This run uses the ASAP7 PDK with modified .lib files. The gates' delay, capacitance and power values were changed, so the results differ from those of the original ASAP7. The other PDK files (.lef, .gds, wire RC) are unchanged.

### src/rtl/mem_arbiter.sv
// mem_arbiter: shares one single-ported RAM between the icache and the dcache.
// The dcache normally wins. A starvation counter makes sure the icache still
// makes progress. Accesses are one word each. Every completion is followed by
// one IDLE turnaround cycle, so a cache has time to drop a request it has
// already retired before the arbiter could grant it again.
module mem_arbiter #(
    parameter int unsigned IMAX_WAIT = 4  // legal range 1..15
) (
    input  logic        CLK,
    input  logic        nRST,
    // icache side
    input  logic        iREN,
    input  logic [31:0] iaddr,
    output logic [31:0] iload,
    output logic        iwait,
    // dcache side
    input  logic        dREN,
    input  logic        dWEN,
    input  logic [31:0] daddr,
    input  logic [31:0] dstore,
    output logic [31:0] dload,
    output logic        dwait,
    // RAM side
    output logic        ramREN,
    output logic        ramWEN,
    output logic [31:0] ramaddr,
    output logic [31:0] ramstore,
    input  logic [31:0] ramload,
    input  logic [1:0]  ramstate,
    output logic        mem_err
);

    typedef enum logic [1:0] {
        IDLE = 2'd0,
        DGNT = 2'd1,
        IGNT = 2'd2
    } state_t;

    typedef enum logic [1:0] {
        RAM_FREE   = 2'd0,
        RAM_BUSY   = 2'd1,
        RAM_ACCESS = 2'd2,
        RAM_ERROR  = 2'd3
    } ram_state_t;

    localparam logic [3:0] IMAX = 4'(IMAX_WAIT);

    state_t     state_q, state_d;
    logic [3:0] scnt_q, scnt_d;
    logic       dreq;
    ram_state_t rs;

    assign dreq = dREN | dWEN;
    assign rs   = ram_state_t'(ramstate);

    // State and starvation-counter registers.
    // NOTE: sequential state uses non-blocking assignments so every register
    // samples the values from before the clock edge, whatever order the
    // assignments are written in.
    always_ff @(posedge CLK or negedge nRST) begin
        if (!nRST) begin
            state_q <= IDLE;
            scnt_q  <= '0;
        end else begin
            state_q <= state_d;
            scnt_q  <= scnt_d;
        end
    end

    // Next-state, counter update and all outputs. The outputs depend only on
    // the current state and the inputs, so an asynchronous reset moves them
    // straight back to their IDLE values.
    // NOTE: every output and next-state signal gets a default before the case
    // statement. A path that does not assign a signal would otherwise infer a latch.
    always_comb begin
        state_d  = state_q;
        scnt_d   = scnt_q;
        ramREN   = 1'b0;
        ramWEN   = 1'b0;
        ramaddr  = '0;
        ramstore = '0;
        iload    = '0;
        dload    = '0;
        iwait    = 1'b1;
        dwait    = 1'b1;
        mem_err  = 1'b0;

        unique case (state_q)
            IDLE: begin
                if (!iREN) scnt_d = '0;
                if (dreq && (scnt_q != IMAX)) state_d = DGNT;
                else if (iREN)                state_d = IGNT;
                else if (dreq)                state_d = DGNT;
                else                          state_d = IDLE;
            end

            DGNT: begin
                ramaddr  = daddr;
                ramstore = dstore;
                dload    = ramload;
                if (!dreq) begin
                    // Request withdrawn: enables stay low, nothing completes.
                    state_d = IDLE;
                end else begin
                    ramWEN = dWEN;              // a write wins over a read
                    ramREN = dREN & ~dWEN;
                    unique case (rs)
                        RAM_ACCESS: begin
                            dwait   = 1'b0;
                            state_d = IDLE;
                            if (iREN && (scnt_q != IMAX)) scnt_d = scnt_q + 4'd1;
                        end
                        RAM_ERROR: mem_err = 1'b1;  // hold the grant and retry
                        default: ;                  // FREE/BUSY: keep waiting
                    endcase
                end
            end

            IGNT: begin
                ramaddr = iaddr;
                if (!iREN) begin
                    state_d = IDLE;
                end else begin
                    ramREN = 1'b1;
                    iload  = ramload;
                    unique case (rs)
                        RAM_ACCESS: begin
                            iwait   = 1'b0;
                            scnt_d  = '0;
                            state_d = IDLE;
                        end
                        RAM_ERROR: mem_err = 1'b1;
                        default: ;
                    endcase
                end
            end

            default: state_d = IDLE;
        endcase
    end

endmodule

### config.mk
export PLATFORM = asap7
export DESIGN_NAME = mem_arbiter
export DESIGN_NICKNAME = d
export VERILOG_FILES = /design/src/rtl/mem_arbiter.sv
export SDC_FILE = /design/constraint.sdc
export NUM_CORES = 1
export LEC_CHECK = 0
export BUFFER_PORTS_ARGS = -buffer_cell BUFx4_ASAP7_75t_R
export CORE_MARGIN = 1
export CORE_UTILIZATION = 32
export CORNER = TC
export CTS_CLUSTER_DIAMETER = 15
export DETAILED_ROUTE_END_ITERATION = 16
export GPL_TIMING_DRIVEN = 0
export PLACE_DENSITY = 0.8
export SYNTH_ARGS = -nofsm -noshare
export SYNTH_HDL_FRONTEND = slang
export SYNTH_SLANG_ARGS = --single-unit
export TC_NLDM_LIB_FILES = /design/modified/asap7sc7p5t_AO_RVT_TT_nldm_211120.lib /design/modified/asap7sc7p5t_INVBUF_RVT_TT_nldm_220122.lib /design/modified/asap7sc7p5t_OA_RVT_TT_nldm_211120.lib /design/modified/asap7sc7p5t_SIMPLE_RVT_TT_nldm_211120.lib /design/modified/asap7sc7p5t_SEQ_RVT_TT_nldm_220123.lib
### constraint.sdc
# times in ps, capacitances in fF
create_clock -name CLK -period 410 [get_ports CLK]
set_input_delay 61.5 -clock CLK [delete_from_list [all_inputs] [get_ports CLK]]
set_output_delay 61.5 -clock CLK [all_outputs]
set_load 1 [all_outputs]
### asap7_excerpts/config.mk
# Excerpt of asap7/config.mk
# The design's config.mk overrides what is set with ?=.
export DONT_USE_CELLS          = *x1p*_ASAP7* *xp*_ASAP7*
export DONT_USE_CELLS          += SDF* ICG*
export MIN_ROUTING_LAYER       ?= M2
export MIN_CLK_ROUTING_LAYER   ?= M4
export MAX_ROUTING_LAYER       ?= M7
### asap7_excerpts/tech.lef
# Excerpt of asap7/lef/asap7_tech_1x_201209.lef
LAYER M1
  TYPE ROUTING ;
  DIRECTION VERTICAL ;
  PITCH 0.036 ;
  WIDTH 0.018 ;
END M1
LAYER M2
  TYPE ROUTING ;
  DIRECTION HORIZONTAL ;
  WIDTH 0.018 ;
  PITCH 0.045 0.036 ;
END M2
LAYER M3
  TYPE ROUTING ;
  DIRECTION VERTICAL ;
  PITCH 0.036 ;
  WIDTH 0.018 ;
END M3
LAYER M4
  TYPE ROUTING ;
  DIRECTION HORIZONTAL ;
  PITCH 0.048 ;
  WIDTH 0.024 ;
END M4
LAYER M5
  TYPE ROUTING ;
  DIRECTION VERTICAL ;
  PITCH 0.048 ;
  WIDTH 0.024 ;
END M5
LAYER M6
  TYPE ROUTING ;
  DIRECTION HORIZONTAL ;
  PITCH 0.064 ;
  WIDTH 0.032 ;
END M6
LAYER M7
  TYPE ROUTING ;
  DIRECTION VERTICAL ;
  PITCH 0.064 ;
  WIDTH 0.032 ;
  TYPE ROUTING ;
  DIRECTION VERTICAL ;
END M7
# Excerpt of asap7/lef/asap7sc7p5t_28_R_1x_220121a.lef
SITE asap7sc7p5t
  CLASS CORE ;
  SIZE 0.054 BY 0.270 ;
END asap7sc7p5t
### asap7_excerpts/setRC.tcl
# Excerpt of asap7/setRC.tcl
# Resistance in kohm and capacitance in fF, per um of wire. Final timing uses extracted values instead.
set_layer_rc -layer M2 -resistance 4.62311E-02 -capacitance 1.84542E-01
set_layer_rc -layer M3 -resistance 3.63251E-02 -capacitance 1.53955E-01
set_layer_rc -layer M4 -resistance 2.03083E-02 -capacitance 1.89434E-01
set_layer_rc -layer M5 -resistance 1.93005E-02 -capacitance 1.71593E-01
set_layer_rc -layer M6 -resistance 1.18619E-02 -capacitance 1.76146E-01
set_layer_rc -layer M7 -resistance 1.25311E-02 -capacitance 1.47030E-01
set_wire_rc -signal -resistance 3.23151E-02 -capacitance 1.73323E-01
set_wire_rc -clock -resistance 5.13971E-02 -capacitance 1.44549E-01
### asap7_excerpts/modified/cells.lib
/* modified .lib (not the original values) */
/* An excerpt, not the whole library; the values are the modified ones that the flow read. It holds,
   for a selection of cell families, the type with the most instances after synthesis of the first
   run. Some cells of the worst setup path after synthesis of the first run are included. Delay
   tables are given for some arcs of that path, cut to the rows and columns near its slews and
   loads. Of an arc's conditions, only those that set its delay on the path are kept. The other
   tables are samples, cut to their first index points. Units and nominal conditions, the same in
   each file, are given once. Everything else is left out. */
/* /design/modified/asap7sc7p5t_AO_RVT_TT_nldm_211120.lib (modified) */
library (asap7sc7p5t_AO_RVT_TT_nldm_211120) {
  delay_model : table_lookup;
  capacitive_load_unit (1,ff);
  leakage_power_unit : "1pW";
  time_unit : "1ps";
  voltage_unit : "1V";
  input_threshold_pct_fall : 50;
  input_threshold_pct_rise : 50;
  nom_voltage : 0.7;
  output_threshold_pct_fall : 50;
  output_threshold_pct_rise : 50;
  slew_lower_threshold_pct_fall : 10;
  slew_lower_threshold_pct_rise : 10;
  slew_upper_threshold_pct_fall : 90;
  slew_upper_threshold_pct_rise : 90;
  lu_table_template (delay_template_7x7_x1) {
    variable_1 : input_net_transition;
    variable_2 : total_output_net_capacitance;
  }
  power_lut_template (power_template_7x7_x1) {
    variable_1 : input_transition_time;
    variable_2 : total_output_net_capacitance;
  }
  cell (AO22x2_ASAP7_75t_R) {
    area : 0.1458;
    leakage_power () {
      value : 265.929;
    }
    pin (Y) {
      direction : output;
      function : "(A1 * A2) + (B1 * B2)";
      timing () {
        related_pin : "B1";
        timing_sense : positive_unate;
        timing_type : combinational;
        when : "(!A1 * A2 * B2)";
        cell_rise (delay_template_7x7_x1) {
          index_1 ("10, 20, 40");
          index_2 ("1.44, 2.88");
          values ( \
            "38.4355, 44.9224", \
            "42.2939, 48.7606", \
            "48.9811, 55.5721" \
          );
        }
      }
      internal_power () {
        related_pin : "B2";
        when : "(!A1 * !A2 * B1)";
        rise_power (power_template_7x7_x1) {
          index_1 ("5, 10");
          index_2 ("1.44, 2.88, 5.76");
          values ( \
            "0.0882991, 0.0926143, 0.0969635", \
            "0.08624, 0.0902627, 0.0946543" \
          );
        }
      }
    }
    pin (A1) {
      direction : input;
      capacitance : 0.540806;
    }
    pin (A2) {
      direction : input;
      capacitance : 0.592199;
    }
    pin (B1) {
      direction : input;
      capacitance : 0.578876;
    }
    pin (B2) {
      direction : input;
      capacitance : 0.619984;
    }
  }
}
/* /design/modified/asap7sc7p5t_INVBUF_RVT_TT_nldm_220122.lib (modified) */
library (asap7sc7p5t_INVBUF_RVT_TT_nldm_211120) {
  lu_table_template (delay_template_7x7_x1) {
    variable_1 : input_net_transition;
    variable_2 : total_output_net_capacitance;
  }
  cell (BUFx2_ASAP7_75t_R) {
    area : 0.0729;
    leakage_power () {
      value : 88.6769;
    }
    pin (Y) {
      direction : output;
      function : "A";
      timing () {
        related_pin : "A";
        timing_sense : positive_unate;
        timing_type : combinational;
        cell_rise (delay_template_7x7_x1) {
          index_1 ("10, 20, 40");
          index_2 ("5.76, 11.52");
          values ( \
            "32.9218, 46.2705", \
            "36.5807, 49.9263", \
            "43.0626, 56.4652" \
          );
        }
      }
    }
    pin (A) {
      direction : input;
      capacitance : 0.715934;
    }
  }
  cell (INVx1_ASAP7_75t_R) {
    area : 0.04374;
    leakage_power () {
      value : 35.8112;
    }
    pin (Y) {
      direction : output;
      function : "!A";
      timing () {
        related_pin : "A";
        timing_sense : negative_unate;
        timing_type : combinational;
        cell_rise (delay_template_7x7_x1) {
          index_1 ("20, 40, 80");
          index_2 ("1.44, 2.88, 5.76, 11.52");
          values ( \
            "14.9632, 20.7413, 31.8084, 53.941", \
            "20.2846, 27.6714, 39.1627, 61.2627", \
            "27.5608, 37.9659, 53.2332, 76.3941" \
          );
        }
      }
    }
    pin (A) {
      direction : input;
      capacitance : 0.874098;
    }
  }
}
/* /design/modified/asap7sc7p5t_OA_RVT_TT_nldm_211120.lib (modified) */
library (asap7sc7p5t_OA_RVT_TT_nldm_211120) {
  lu_table_template (delay_template_7x7_x1) {
    variable_1 : input_net_transition;
    variable_2 : total_output_net_capacitance;
  }
  cell (OAI21x1_ASAP7_75t_R) {
    area : 0.11664;
    leakage_power () {
      value : 197.52;
    }
    pin (Y) {
      direction : output;
      function : "(!A1 * !A2) + (!B)";
      timing () {
        related_pin : "A1";
        timing_sense : negative_unate;
        timing_type : combinational;
        cell_rise (delay_template_7x7_x1) {
          index_1 ("5, 10");
          index_2 ("0.72, 1.44");
          values ( \
            "16.7372, 21.3539", \
            "19.1947, 23.8577" \
          );
        }
      }
    }
    pin (A1) {
      direction : input;
      capacitance : 1.1569;
    }
    pin (A2) {
      direction : input;
      capacitance : 0.990597;
    }
    pin (B) {
      direction : input;
      capacitance : 1.30072;
    }
  }
}
/* /design/modified/asap7sc7p5t_SIMPLE_RVT_TT_nldm_211120.lib (modified) */
library (asap7sc7p5t_SIMPLE_RVT_TT_nldm_211120) {
  lu_table_template (delay_template_7x7_x1) {
    variable_1 : input_net_transition;
    variable_2 : total_output_net_capacitance;
  }
  power_lut_template (power_template_7x7_x1) {
    variable_1 : input_transition_time;
    variable_2 : total_output_net_capacitance;
  }
  cell (AND2x2_ASAP7_75t_R) {
    area : 0.08748;
    pin (Y) {
      direction : output;
      function : "(A * B)";
      timing () {
        related_pin : "B";
        timing_sense : positive_unate;
        timing_type : combinational;
        cell_rise (delay_template_7x7_x1) {
          index_1 ("20, 40, 80");
          index_2 ("1.44, 2.88, 5.76, 11.52");
          values ( \
            "28.9081, 33.2027, 40.7496, 54.8519", \
            "35.0227, 39.4223, 47.0561, 61.108", \
            "43.1104, 47.5578, 55.25, 69.4606" \
          );
        }
      }
    }
    pin (A) {
      direction : input;
      capacitance : 0.512326;
    }
    pin (B) {
      direction : input;
      capacitance : 0.557901;
    }
  }
  cell (AND3x1_ASAP7_75t_R) {
    area : 0.08748;
    leakage_power () {
      value : 90.684;
    }
    pin (Y) {
      direction : output;
      function : "(A * B * C)";
      internal_power () {
        related_pin : "C";
        rise_power (power_template_7x7_x1) {
          index_1 ("5, 10");
          index_2 ("0.72, 1.44, 2.88");
          values ( \
            "0.0509594, 0.0531823, 0.0555716", \
            "0.0492836, 0.0514047, 0.0538083" \
          );
        }
      }
    }
    pin (A) {
      direction : input;
      capacitance : 0.62514;
    }
    pin (B) {
      direction : input;
      capacitance : 0.586196;
    }
    pin (C) {
      direction : input;
      capacitance : 0.585427;
    }
  }
  cell (NAND2x1_ASAP7_75t_R) {
    area : 0.08748;
    leakage_power () {
      value : 72.076;
    }
    pin (Y) {
      direction : output;
      function : "(!A) + (!B)";
      timing () {
        related_pin : "A";
        timing_sense : negative_unate;
        timing_type : combinational;
        cell_rise (delay_template_7x7_x1) {
          index_1 ("5, 10, 20");
          index_2 ("0.72, 1.44, 2.88");
          values ( \
            "18.9901, 24.4146, 34.9947", \
            "22.1293, 27.7318, 38.2766", \
            "28.8238, 34.3207, 44.9962" \
          );
        }
      }
    }
    pin (A) {
      direction : input;
      capacitance : 1.37635;
    }
    pin (B) {
      direction : input;
      capacitance : 1.37656;
    }
  }
  cell (NOR2x1_ASAP7_75t_R) {
    area : 0.08748;
    leakage_power () {
      value : 70.574;
    }
    pin (Y) {
      direction : output;
      function : "(!A * !B)";
      timing () {
        related_pin : "A";
        timing_sense : negative_unate;
        timing_type : combinational;
        cell_rise (delay_template_7x7_x1) {
          index_1 ("5, 10, 20");
          index_2 ("0.72, 1.44, 2.88");
          values ( \
            "11.1104, 14.469, 21.0856", \
            "12.9104, 16.2955, 22.9465", \
            "15.7682, 19.535, 26.2217" \
          );
        }
      }
    }
    pin (A) {
      direction : input;
      capacitance : 0.961306;
    }
    pin (B) {
      direction : input;
      capacitance : 0.976493;
    }
  }
  cell (OR3x1_ASAP7_75t_R) {
    area : 0.08748;
    leakage_power () {
      value : 99.7744;
    }
    pin (Y) {
      direction : output;
      function : "(A) + (B) + (C)";
      timing () {
        related_pin : "A";
        timing_sense : positive_unate;
        timing_type : combinational;
        cell_rise (delay_template_7x7_x1) {
          index_1 ("5, 10");
          index_2 ("0.72, 1.44");
          values ( \
            "17.6953, 21.7654", \
            "19.9239, 23.9864" \
          );
        }
      }
    }
    pin (A) {
      direction : input;
      capacitance : 0.644745;
    }
    pin (B) {
      direction : input;
      capacitance : 0.602838;
    }
    pin (C) {
      direction : input;
      capacitance : 0.603149;
    }
  }
  cell (TIEHIx1_ASAP7_75t_R) {
    area : 0.04374;
    leakage_power () {
      value : 1.16619;
    }
    pin (H) {
      direction : output;
      function : "1";
    }
  }
}
/* /design/modified/asap7sc7p5t_SEQ_RVT_TT_nldm_220123.lib (modified) */
library (asap7sc7p5t_SEQ_RVT_TT_nldm_220123) {
  lu_table_template (delay_template_7x7) {
    variable_1 : input_net_transition;
    variable_2 : total_output_net_capacitance;
  }
  power_lut_template (passive_power_template_7x1) {
    variable_1 : input_transition_time;
  }
  cell (DFFASRHQNx1_ASAP7_75t_R) {
    area : 0.37908;
    leakage_power () {
      value : 253.928;
    }
    pin (QN) {
      direction : output;
      function : "IQN";
      timing () {
        related_pin : "CLK";
        timing_sense : non_unate;
        timing_type : rising_edge;
        cell_fall (delay_template_7x7) {
          index_1 ("5, 10");
          index_2 ("1.44, 2.88, 5.76");
          values ( \
            "103.477, 119.645, 143.549", \
            "106.547, 122.723, 146.627" \
          );
        }
      }
    }
    pin (CLK) {
      direction : input;
      capacitance : 0.546221;
      internal_power () {
        when : "(!D * !RESETN * !SETN * !QN)";
        rise_power (passive_power_template_7x1) {
          index_1 ("5, 10, 20");
          values ( \
            "0.170889, 0.169029, 0.165906" \
          );
        }
      }
    }
    pin (D) {
      direction : input;
      capacitance : 0.662781;
    }
    pin (RESETN) {
      direction : input;
      capacitance : 0.872952;
    }
    pin (SETN) {
      direction : input;
      capacitance : 1.27375;
    }
    ff (IQN,IQNN) {
      clear : "!SETN";
      clocked_on : "CLK";
      next_state : "!D";
      preset : "!RESETN";
    }
  }
}
Results with the modified .lib:
After elaboration in Yosys (flattened, before gate mapping)

Cells that the tools add are included.

Output and inout bits: 133
Register bits after elaboration: 6
Word-level logic and storage cells: 55
Input bits: 135

Add/subtract/negate cells: 1
Reductions and logical operators: 5
Equal/unequal tests: 11
Mux-type cells: 33
Bitwise operators: 3

Operators with widths:

| operator                                                                | count |
|---|---|
| 32-bit two-way mux                                                      | 4 |
| 32-bit one-hot mux with 2 select lines                                  | 1 |
| 4-bit two-way mux                                                       | 6 |
| 1-bit two-way mux                                                       | 13 |
| 2-bit inequality test, second input constant                            | 6 |
| 4-bit one-hot mux with 3 select lines                                   | 1 |
| 2-bit two-way mux                                                       | 5 |
| 7-bit AND reduction                                                     | 1 |
| 2-bit equality test, second input constant                              | 3 |
| 2-bit one-hot mux with 3 select lines                                   | 1 |
| 4-bit by 1-bit adder with 4-bit output, second input constant           | 1 |
| 4-bit by 3-bit inequality test with 1-bit output, second input constant | 1 |
| 1-bit one-hot mux with 2 select lines                                   | 2 |
| 3-bit nonzero test                                                      | 1 |
| 2-bit by 1-bit equality test with 1-bit output, second input constant   | 1 |
| 1-bit logical AND                                                       | 2 |
| 2-bit logical NOT                                                       | 1 |
| 1-bit bitwise AND                                                       | 1 |
| 1-bit NOT                                                               | 1 |
| 1-bit bitwise OR                                                        | 1 |

Depth between registers and ports, before layout

Gate-level depths: netlist of the first run.

Word-level depth: 6
Mapped depth: 6
Depth with buffers taken out: 4

Worst setup path before layout of the first run

No wires, ideal clock.

Path kind: register -> output
Start point: register state_q[0]
End point: output ramaddr[0]
Setup slack: 51.6 ps
Stages on the path, launching flop included: 5
Path buffers: 1
Required time: 348.5 ps
Arrival time: 296.9 ps
Path through: DFFASRHQNx1 -> INVx1 -> AND2x2 -> BUFx2 -> AO22x2

Cells in the longest elaborated chain, start to end: 2
Elaborated cells between the ends (all ways): 3
Those cells by class: 2 x eq/ne; 1 x mux

RTL lines:

| item                                                                                  | RTL line | text |
|---|---|---|
| start, declared                                                                       | 48       | `state_t state_q, state_d;` |
| start signal, assigned                                                                | 65       | `state_q <= state_d;` |
| 2-bit equality test or 2-bit by 1-bit equality test with 1-bit output (tied branches) | 88       | `unique case (state_q)` |
| 32-bit one-hot mux with 2 select lines (*)                                            | 88       |  |
| end, declared                                                                         | 26       | `output logic [31:0] ramaddr,` |

Mark *: on every way between the ends. The rest lies on a longest branch, timed or not.

Worst setup path in the final report of the first run

Start point: register state_q[1]
End point: output ramaddr[11]

The elaborated chain is that of the path after synthesis.

The excerpt's cells in the synthesized netlist of the first run

Cells by type:

| library cell     | count | area (um^2) |
|---|---|---|
| AND3x1           | 100   | 8.748 |
| AO22x2           | 30    | 4.374 |
| BUFx2            | 26    | 1.895 |
| INVx1            | 9     | 0.394 |
| DFFASRHQNx1      | 6     | 2.274 |
| AND2x2           | 6     | 0.525 |
| OR3x1            | 5     | 0.437 |
| NAND2x1          | 4     | 0.350 |
| OAI21x1          | 2     | 0.233 |
| NOR2x1           | 2     | 0.175 |
| TIEHIx1          | 1     | 0.044 |
| other types (14) | 25    | 2.945 |
| all cells        | 216   | 22.395 |

Slew, load and delay along the worst setup path after synthesis of the first run

No wires, ideal clock.

Path kind: register -> output
Clock arrival at the launching flip-flop: 0.0 ps

Arcs:

| library cell | arc       | edges        | slew at the input (ps) | load (fF) | arc delay (ps) | output arrival (ps) |
|---|---|---|---|---|---|---|
| DFFASRHQNx1  | CLK to QN | rise to fall | 0.0                    | 3.08      | 118.2          | 118.2 |
| INVx1        | A to Y    | fall to rise | 70.2                   | 4.56      | 43.8           | 162.0 |
| AND2x2       | B to Y    | rise to rise | 53.6                   | 5.24      | 48.5           | 210.5 |
| BUFx2        | A to Y    | rise to rise | 34.5                   | 5.79      | 41.4           | 251.9 |
| AO22x2       | B1 to Y   | rise to rise | 34.1                   | 1.00      | 45.0           | 296.9 |

Arrival time: 296.9 ps
Required time: 348.5 ps
Setup slack: 51.6 ps

Results with the modified .lib:
==> results.ini, run 1 <==
[clocking]
cts_tree = done
clk_path_buf_depth = 2
clk-insertion-delay-late_ps = 46
cts_root_buffer = BUFx2
clkSlewWorstSetupHoldPaths_ps = 18
h-tree-depth = 1
cts_buffers = 3
cts.sinks = 6

[layout]
antenna_cells = 0
nets = 641
syn_to_final_growth_pct = 144
design_area_sq_um = 54.7
drive_gt1_share_pct = 70.2

[logic_synthesis]
synth_most_common_cell = AND3x1
ys_types = 25
synthXorXnorAreaFrac_pct = 0
yosysTopAreaCell = AND3x1
synthFlopType = DFFASRHQNx1
ys_seq_area_share_pct = 10.2
synthArstFlopShare_pct = 100
ys.warnings.count = 1
ys_ff_latch = 6
synth_comb_area_leader = simple AND/OR/NAND/NOR gates
netlist.area_leader.share_pct = 39.1
synth_common_cells = AND3x1, AO22x2, BUFx2
synth.avg_cell_area_sq_um = 0.104
synth-compound-area-share_pct = 25.0
synthAdderAreaFrac_pct = 0
synth-simple-area-share_pct = 52.2
synth_cells = 216
synthesis.area_sq_um = 22.4
synthTopCellsByArea = AND3x1, AO22x2, DFFASRHQNx1

[job]
maxCapViolCount = 0

[placed_design]
port_buffers = 267
globalplace.congestion = 0.610
postPlaceCellArea_sq_um = 51.6
dp.final_hpwl_microns = 1100

[critical_path]
endpoint = ramaddr[11]
reg2reg_from = state_q[0]$_DFF_PN0_
path_class = flop to primary output
startpoint = state_q[1]$_DFF_PN0_
arrival_ps = 361
worstReg2RegEnd = scnt_q[0]$_DFFE_PN0P_
worst_r2r_path_depth = 7
worstPathMaxFanout = 10
cp-end-kind = primary output
reg2reg_setup_slack_ps = 38
crit_required_ps = 349
start_kind = flop

[global_routing]
grt.total_usage_pct = 13.6
grt_pass1_wl_microns = 1870
grt_pass1_vias = 3367
grt_max_degree = 12
gr-total-overflow = 0

[sta]
slew_headroom_pct = 66.1
fmax_mhz = 2360
fin_crit_ps = 423
final.setup_skew_ps = 3.65
rsz0062_at_grt = yes
setup_viol_count_final = 31
setup_ws_ps = -13.0
post-route-period-util_pct = 103
tns_ps = -345
finalMaxSlewViolations = 0
worst_slew_pin_slew_ps = 108
hold_viol = 0

[power_and_ir_drop]
p_leak_uw = 0.0464
pwr_density_cell_nw_per_um2 = 2660
ir_drop_v = 0.000667

[route]
vias = 3637
wl_per_cell_microns = 2.24
drt_wl_total_microns = 1260
via_per_inst = 6.45
drcViolationCount = 0
final_antenna_net_count = 0
drtIter0Drc = 61
first_pass_iters = 3

[die]
initial_core_util_pct = 33.2
num_rows = 30
fp.dieH_microns = 10.4
core_area_sq_um = 67.4
dieArea_sq_um = 107
die_w_microns = 10.4
ioPinCount = 268

[worst_hold_path]
hp-class = primary input to async pin

[run_status]
violations = negative setup slack
status = complete, but fails checks

==> metal layers <==
layer	routed length, microns	global-route usage, %	share of wire, %	vias up
M2	389	26.0	31	1716
M1	-	-	-	1384
M4	209	8.85	17	152
M3	523	24.6	41	385
M5	142	8.20	11	0
M6	0	0	0	0
M7	0	0	0	-
==> metrics by stage <==
step / std cells / worst slack, ps / utilization [%] / hold WS (ps) / power, uW
6_report: 564 / -13.0 / 81.2 / 9.80 / 146
5_1_grt: 564 / -22.2 / 81.2 / 6.36 / 152
4_1_cts: 560 / -9.58 / 79.9 / 10.5 / 142
3_5_place_dp: 548 / -4.13 / 76.6 / 46.9 / 124
3_3_place_gp: 548 / -1.64 / 76.6 / 46.9 / 122
2_1_floorplan: 221 / 51.6 / - / 23.8 / 54.4
==> what timing repair did <==
action	in CTS	in global routing
resized for setup	59	21
setup buffers	8	4
pin swaps	3	26
endpoints found under the setup margin	85	126
endpoints found under the hold margin	6	0
hold buffers	1	0
gates cloned	1	0
==> layout make-up <==
cell class | instances | area, sq um
timing repair buffer | 280 | 28.9
multi-input combinational | 172 | 17.6
fill | 365 | 12.7
buffer | 27 | 3.13
sequential | 6 | 2.27
tap | 60 | 1.75
inverter | 10 | 0.481
tie | 6 | 0.262
clock buffer | 3 | 0.219
==> state kept, by name, indices dropped and copies added, names as in the netlist <==
signal	flops
state_q	2
scnt_q	4
==> critical path: stages, from the launching register on <==
cell and delay (ps):
DFFASRHQNx1 111, BUFx6f 34, INVx4 11, BUFx12f 23, AND2x4 30, BUFx6f 27, AO22x2 51, BUFx4f 25
==> placed cells by master (no fill, tap or decap), drive strengths merged <==
cell type  instances
OA211              1
AO21               3
AND3             100
BUF              310
OAI21              2
DFFASRHQN          6
TIEHI              6
NOR2               3
AND4               4
AO32               3
OR5                1
AND2               8
OR3                5
INV               10
NAND2              5
OR4                4
AO22              32
OR2                1
==> power breakdown <==
part           leakage [uW]  internal (uW)  switching (uW)
logic                0.0455           65.5            58.5
clock network      0.000133           4.89            7.37
registers          0.000799           7.92            1.40
==> worst min path at each step <==
| stage | slack [ps] | depth (start not counted) | startpoint | to |
|---|---|---|---|---|
| 2_1_floorplan | 24 | 0 | nRST | scnt_q[0]$_DFFE_PN0P_ |
| 6_report | 10 | 2 | nRST | scnt_q[3]$_DFFE_PN0P_ |
| 3_5_place_dp | 47 | 1 | nRST | scnt_q[3]$_DFFE_PN0P_ |
| 5_1_grt | 6 | 2 | nRST | scnt_q[3]$_DFFE_PN0P_ |
| 4_1_cts | 11 | 2 | nRST | scnt_q[3]$_DFFE_PN0P_ |
| 3_3_place_gp | 47 | 1 | nRST | scnt_q[3]$_DFFE_PN0P_ |
==> cells by family after synthesis <==
logic type      after synthesis
simple gates                130
compound gates               41
buf+inv                      38
flops                         6
other cells                   1
(Power assumes the default switching activity.)
==> inputs of run 2 (changes only) <==
--- a/config.mk
+++ b/config.mk
@@ -5,13 +5,14 @@
 export SDC_FILE = /design/constraint.sdc
 export NUM_CORES = 1
 export LEC_CHECK = 0
-export BUFFER_PORTS_ARGS = -buffer_cell BUFx4_ASAP7_75t_R
+export BUFFER_PORTS_ARGS = -buffer_cell BUFx2_ASAP7_75t_R
 export CORE_MARGIN = 1
 export CORE_UTILIZATION = 32
 export CORNER = TC
 export CTS_CLUSTER_DIAMETER = 15
 export DETAILED_ROUTE_END_ITERATION = 16
 export GPL_TIMING_DRIVEN = 0
+export MAX_ROUTING_LAYER = M5
 export PLACE_DENSITY = 0.8
 export SYNTH_ARGS = -nofsm -noshare
 export SYNTH_HDL_FRONTEND = slang
Results with the modified .lib:
==> run 2 against run 1 <==
- the run still ends with negative setup slack unresolved
- via count up 0.55%
- sequential power down 0.4%
- hold slack worse by 0.33 ps
- clock power down 3%
- clock skew down 1.0 ps
- register-to-register slack about the same
- sequential share of layout area up 0.74 points
- count of clock-buffer cells in the layout unchanged
- total power down 17%
- critical endpoint is now ramaddr[3]
- largest cell class unchanged
- largest power group unchanged
==> results.ini, run 2 (synthesis gave the netlist of run 1 again) <==
[placed_design]
dp.final_hpwl_microns = 1010  ; -8.7%
postPlaceCellArea_sq_um = 43.8  ; -15%
port_buffers = 267  ; unchanged
globalplace.congestion = 0.657  ; +7.7%

[job]
maxCapViolCount = 0  ; unchanged

[clocking]
cts_buffers = 3  ; unchanged
cts_root_buffer = BUFx2
clk_path_buf_depth = 2  ; unchanged
clk-insertion-delay-late_ps = 45  ; about the same
cts_tree = done
clkSlewWorstSetupHoldPaths_ps = 16  ; -2 ps
cts.sinks = 6  ; unchanged
h-tree-depth = 1  ; unchanged

[power_and_ir_drop]
pwr_density_cell_nw_per_um2 = 2620  ; -1.7%
ir_drop_v = 0.000678  ; +1.7%
p_leak_uw = 0.0361  ; -22%

[route]
wl_per_cell_microns = 2.08  ; -7.0%
final_antenna_net_count = 0  ; unchanged
wl_m3_microns = 478  ; -8.6%
drt_wl_total_microns = 1170  ; -7.2%
via_per_inst = 6.50  ; +0.73%
wl_m2_microns = 367  ; -5.7%
route.m4.wl_microns = 191  ; -8.6%
vias = 3657  ; +0.55%
drcViolationCount = 0  ; unchanged
first_pass_iters = 4  ; +1
drtIter0Drc = 89  ; +46%

[sta]
finalMaxSlewViolations = 0  ; unchanged
fin_crit_ps = 422  ; -1.30 ps
fmax_mhz = 2370  ; +0.31%
slew_headroom_pct = 65.3  ; -0.79 points
setup_ws_ps = -11.7  ; +1.30 ps
worst_slew_pin_slew_ps = 111  ; +2.54 ps
rsz0062_at_grt = yes
setup_viol_count_final = 30  ; -3.2%
post-route-period-util_pct = 103  ; -0.32 points
hold_viol = 0  ; unchanged
final.setup_skew_ps = 2.62  ; -1.03 ps

[global_routing]
gr-total-overflow = 0  ; unchanged
grt_pass1_wl_microns = 1720  ; -8.4%
grt_pass1_vias = 3342  ; -0.74%
grt.total_usage_pct = 15.8  ; +2.2 points
grt_max_degree = 13  ; +1

[critical_path]
reg2reg_setup_slack_ps = 37  ; about the same
cp-end-kind = primary output
crit_required_ps = 349  ; about the same
worstReg2RegEnd = scnt_q[0]$_DFFE_PN0P_
reg2reg_from = state_q[1]$_DFF_PN0_
path_class = flop to primary output
worst_r2r_path_depth = 8  ; +1
start_kind = flop
worstPathMaxFanout = 8  ; -2
arrival_ps = 360  ; about the same

[layout]
nFillCells = 393  ; +7.7%
top_register = scnt_q
largest_register_ffs = 4  ; unchanged
final_common_cell = BUFx2
largestRegisters = scnt_q: 4 flops, state_q: 2 flops
drive_gt1_share_pct = 70.0  ; -0.26 points
design_area_sq_um = 46.4  ; -15%
antenna_cells = 0  ; unchanged
nets = 640  ; -0.16%
final_util_pct = 68.9  ; -12 points
syn_to_final_growth_pct = 107
mostFrequentLayoutCells = BUFx2, AND3x1, BUFx3

[worst_hold_path]
hp-class = primary input to async pin

[die]
core_area_sq_um = 67.4  ; unchanged
die_w_microns = 10.4  ; unchanged
dieArea_sq_um = 107  ; unchanged
ioPinCount = 268  ; unchanged
num_rows = 30  ; unchanged
initial_core_util_pct = 33.2  ; unchanged
fp.dieH_microns = 10.4  ; unchanged

[run_status]
status = complete, but fails checks
violations = negative setup slack

[run 2: stage by stage]
stage	instances	hold slack, ps	setup TNS, ps	total power [uW]	setup WS [ps]
after global routing	563	7.79	-539	128	-20.4
after detailed placement	548	44.2	0	103	3.24
after global placement	548	43.8	0	103	6.35
after floorplan	221	23.8	0	54.4	51.6
after CTS	556	9.60	-345	118	-9.10
final	563	9.47	-267	121	-11.7
[run 2: worst max-delay path by stage]
| stage | slack, ps | from | endpoint | depth (start not counted) |
|---|---|---|---|---|
| after floorplan | 52 | state_q[0]$_DFF_PN0_ | ramaddr[0] | 4 |
| after global placement | 6 | state_q[0]$_DFF_PN0_ | ramaddr[25] | 5 |
| after detailed placement | 3 | state_q[0]$_DFF_PN0_ | ramaddr[14] | 5 |
| after CTS | -9 | state_q[1]$_DFF_PN0_ | ramaddr[8] | 5 |
| after global routing | -20 | state_q[0]$_DFF_PN0_ | ramaddr[3] | 5 |
| final | -12 | state_q[1]$_DFF_PN0_ | ramaddr[3] | 7 |
[run 2: metal layers]
metal  share of wire [%]  global-route usage [%]
M2                    31                    25.0
M5                    12                    7.70
M3                    41                    21.1
M4                    16                    6.66
M7                     0                       -
M6                     0                       -
[run 2: area by class of cell]
class                           count  area (sq um)  share of cell area [%]
Timing Repair Buffer              279          21.2                    45.7
Multi-Input combinational cell    172          17.5                    37.7
Buffer                             27          2.70                    5.82
Sequential cell                     6          2.27                    4.90
Tap cell                           60          1.75                    3.77
Inverter                           10         0.481                    1.04
Tie cell                            6         0.262                   0.566
Clock buffer                        3         0.219                   0.472
[run 2: critical path: stages (launching register included)]
cell	delay, ps
DFFASRHQNx1	109
BUFx6f	34
INVx4	10
BUFx12f	21
AND2x4	34
BUFx6f	29
AO22x2	48
BUFx3	25
[run 2: power breakdown]
group,internal (uW),switching [uW]
Combinational,45.5,54.8
Clock,4.89,6.98
Sequential,7.93,1.36
[run 2: repair_timing]
action,4_1_cts,5_1_grt
setup endpoints to repair,84,81
gates cloned,1,3
endpoints found under the hold margin,6,0
setup buffers,4,4
hold buffers,1,0
pin swaps,0,30
gates resized for setup,18,47
==> inputs of run 3 (changes only) <==
--- a/config.mk
+++ b/config.mk
@@ -13,7 +13,8 @@
 export DETAILED_ROUTE_END_ITERATION = 16
 export GPL_TIMING_DRIVEN = 0
 export MAX_ROUTING_LAYER = M5
-export PLACE_DENSITY = 0.8
+export PLACE_DENSITY = 0.83
+export SKIP_LAST_GASP = 1
 export SYNTH_ARGS = -nofsm -noshare
 export SYNTH_HDL_FRONTEND = slang
 export SYNTH_SLANG_ARGS = --single-unit
Results with the modified .lib:
==> run 3 against run 2 <==
- the run still ends with negative setup slack unresolved
- worst setup slack better by 0.49 ps
- final area up 0.82%
- clock skew up 0.060 ps
- total power up 2.6%
- count of clock-buffer cells in the layout unchanged
- sequential share of layout area about the same
- hold slack worse by 3.3 ps
- via count down 1.7%
- die area unchanged
- sequential cell count unchanged
- critical path type unchanged
- largest power group unchanged
==> results.ini, run 3 (synthesis gave the netlist of run 1 again) <==
[run_status]
status = complete, but fails checks
violations = negative setup slack

[critical_path]
cp_cell_sequence = BUFx6f > INVx4 > BUFx12f > AND2x4 > BUFx6f > AO22x2 > BUFx3
endpoint = ramaddr[8]
reg2reg_from = state_q[0]$_DFF_PN0_
startpoint = state_q[1]$_DFF_PN0_
cp-end-kind = primary output
arrival_ps = 360  ; about the same
crit_slowest_cell = DFFASRHQNx1
worstPathMaxFanout = 8  ; unchanged
start_kind = flop
cp_common_cell = BUFx6f
worst_r2r_path_depth = 7  ; -1
critical_path_depth = 7  ; unchanged
crit_required_ps = 349  ; about the same
cp_top_family = buffers and inverters
crit_buf_inv = 5  ; unchanged
path_class = flop to primary output
reg2reg_setup_slack_ps = 41  ; +4 ps
max_stage_delay_ps = 114  ; +5 ps
worstReg2RegEnd = scnt_q[2]$_DFFE_PN0P_

[layout]
multiInputGateArea_sq_um = 17.5  ; -0.17%
largestRegisters = scnt_q: 4 flops, state_q: 2 flops
nFillCells = 395  ; +0.51%
drive_gt1_share_pct = 70.5  ; +0.51 points
mostFrequentLayoutCells = BUFx2, AND3x1, BUFx3
largest_register_ffs = 4  ; unchanged
final_common_cell = BUFx2
syn_to_final_growth_pct = 109
regArea_sq_um = 2.27  ; unchanged
top_register = scnt_q
antenna_cells = 0  ; unchanged
nets = 642  ; +0.31%

[route]
wl_per_cell_microns = 2.12  ; +1.6%
top_layer_used = M5
drt_wl_total_microns = 1200  ; +2.0%
first_pass_iters = 4  ; unchanged
via_per_inst = 6.36  ; -2.1%
final_antenna_net_count = 0  ; unchanged
drtIter0Drc = 113  ; +27%
vias = 3594  ; -1.7%
wl_m3_microns = 495  ; +3.6%
route.m4.wl_microns = 180  ; -5.8%
drcViolationCount = 0  ; unchanged
wl_m2_microns = 368  ; +0.27%

[sta]
fin_crit_ps = 421  ; -0.493 ps
final.setup_skew_ps = 2.68  ; +0.0598 ps
fmax_mhz = 2370  ; +0.12%
slew_headroom_pct = 64.4  ; -0.95 points
finalMaxSlewViolations = 0  ; unchanged
setup_ws_ps = -11.2  ; +0.493 ps
post-route-period-util_pct = 103  ; -0.12 points
tns_ps = -453  ; -186 ps
rsz0062_at_grt = yes
worst_slew_pin_slew_ps = 114  ; +3.04 ps
setup_viol_count_final = 61  ; +100%
hold_viol = 0  ; unchanged

[placed_design]
globalplace.congestion = 0.668  ; +1.7%
dp.final_hpwl_microns = 1020  ; +1.6%
port_buffers = 267  ; unchanged

[die]
fp.dieH_microns = 10.4  ; unchanged
initial_core_util_pct = 33.2  ; unchanged
core_area_sq_um = 67.4  ; unchanged
num_rows = 30  ; unchanged
ioPinCount = 268  ; unchanged
die_w_microns = 10.4  ; unchanged
dieArea_sq_um = 107  ; unchanged

[clocking]
h-tree-depth = 1  ; unchanged
clkSlewWorstSetupHoldPaths_ps = 19  ; +2 ps
cts_tree = done
clk_path_buf_depth = 2  ; unchanged
cts.sinks = 6  ; unchanged
clk-insertion-delay-late_ps = 46  ; about the same
cts_buffers = 3  ; unchanged
cts_root_buffer = BUFx2

[global_routing]
gr-total-overflow = 0  ; unchanged
grt.total_usage_pct = 16.0  ; +0.11 points
grt_pass1_vias = 3312  ; -0.90%
grt_pass1_wl_microns = 1690  ; -1.4%
grt_max_degree = 11  ; -2

[job]
maxCapViolCount = 0  ; unchanged

[power_and_ir_drop]
p_total_uw = 125  ; +2.6%
pwr_density_cell_nw_per_um2 = 2670  ; +1.8%
p_leak_uw = 0.0364  ; +0.78%
ir_drop_v = 0.000863  ; +27%

[worst_hold_path]
hp-class = primary input to async pin

## run 3: how the worst min path moves through the flow
| stage | startpoint | to | slack [ps] | cells after the start |
|---|---|---|---|---|
| floorplan | nRST | scnt_q[0]$_DFFE_PN0P_ | 24 | 0 |
| global placement | nRST | scnt_q[0]$_DFFE_PN0P_ | 45 | 1 |
| detailed placement | nRST | scnt_q[2]$_DFFE_PN0P_ | 45 | 1 |
| CTS | nRST | scnt_q[2]$_DFFE_PN0P_ | 9 | 2 |
| global route | nRST | scnt_q[3]$_DFFE_PN0P_ | 5 | 2 |
| finish | nRST | scnt_q[3]$_DFFE_PN0P_ | 6 | 2 |
## run 3: layout make-up
| type | instances | area share (%) |
|---|---|---|
| clock buffers | 3 | 0.468 |
| tie cells | 6 | 0.561 |
| well taps | 60 | 3.74 |
| flip-flops and latches | 6 | 4.86 |
| plain buffers | 28 | 6.33 |
| multi-input cells | 171 | 37.4 |
| inverters | 10 | 1.06 |
| repair buffers | 281 | 45.6 |
## run 3: worst register-to-register path: stages, from the launching register on
cell	delay, ps
DFFASRHQNx1	106
BUFx3	39
INVx2	15
BUFx3	32
BUFx3	26
OR3x1	36
AND2x2	34
AO32x1	45
## run 3: layer usage
metal  vias to the layer above  GRT usage, %
M3                         372          21.7
M5                           0          8.82
M1                        1385             -
M2                        1680          24.3
M6                           0             -
M7                           -             -
M4                         157          6.10
## run 3: where the power goes
group          total, uW  switching (uW)  leakage (uW)  internal (uW)
clock               13.1            8.14      0.000133           4.92
sequential          9.20            1.29      0.000799           7.91
combinational        102            55.6        0.0355           46.8
## run 3: repair_timing
action	4_1_cts	5_1_grt
endpoints found under the hold margin	6	0
gates cloned	0	4
endpoints found under the setup margin	85	92
setup buffers	7	3
gates resized for setup	26	48
hold buffers	1	0
pin swaps	0	31
## run 3: stage by stage
step                      hold WS, ps  utilization (%)  instance area [sq um]  setup slack [ps]  std cells
after global routing             4.78             69.4                   46.8             -20.1        565
after floorplan                  23.8                -                   22.6              51.6        221
after detailed placement         45.3             65.1                   43.8              1.71        548
final                            6.17             69.4                   46.8             -11.2        565
after global placement           44.6             65.1                   43.8              4.25        548
after CTS                        8.85             67.3                   45.3             -11.7        559
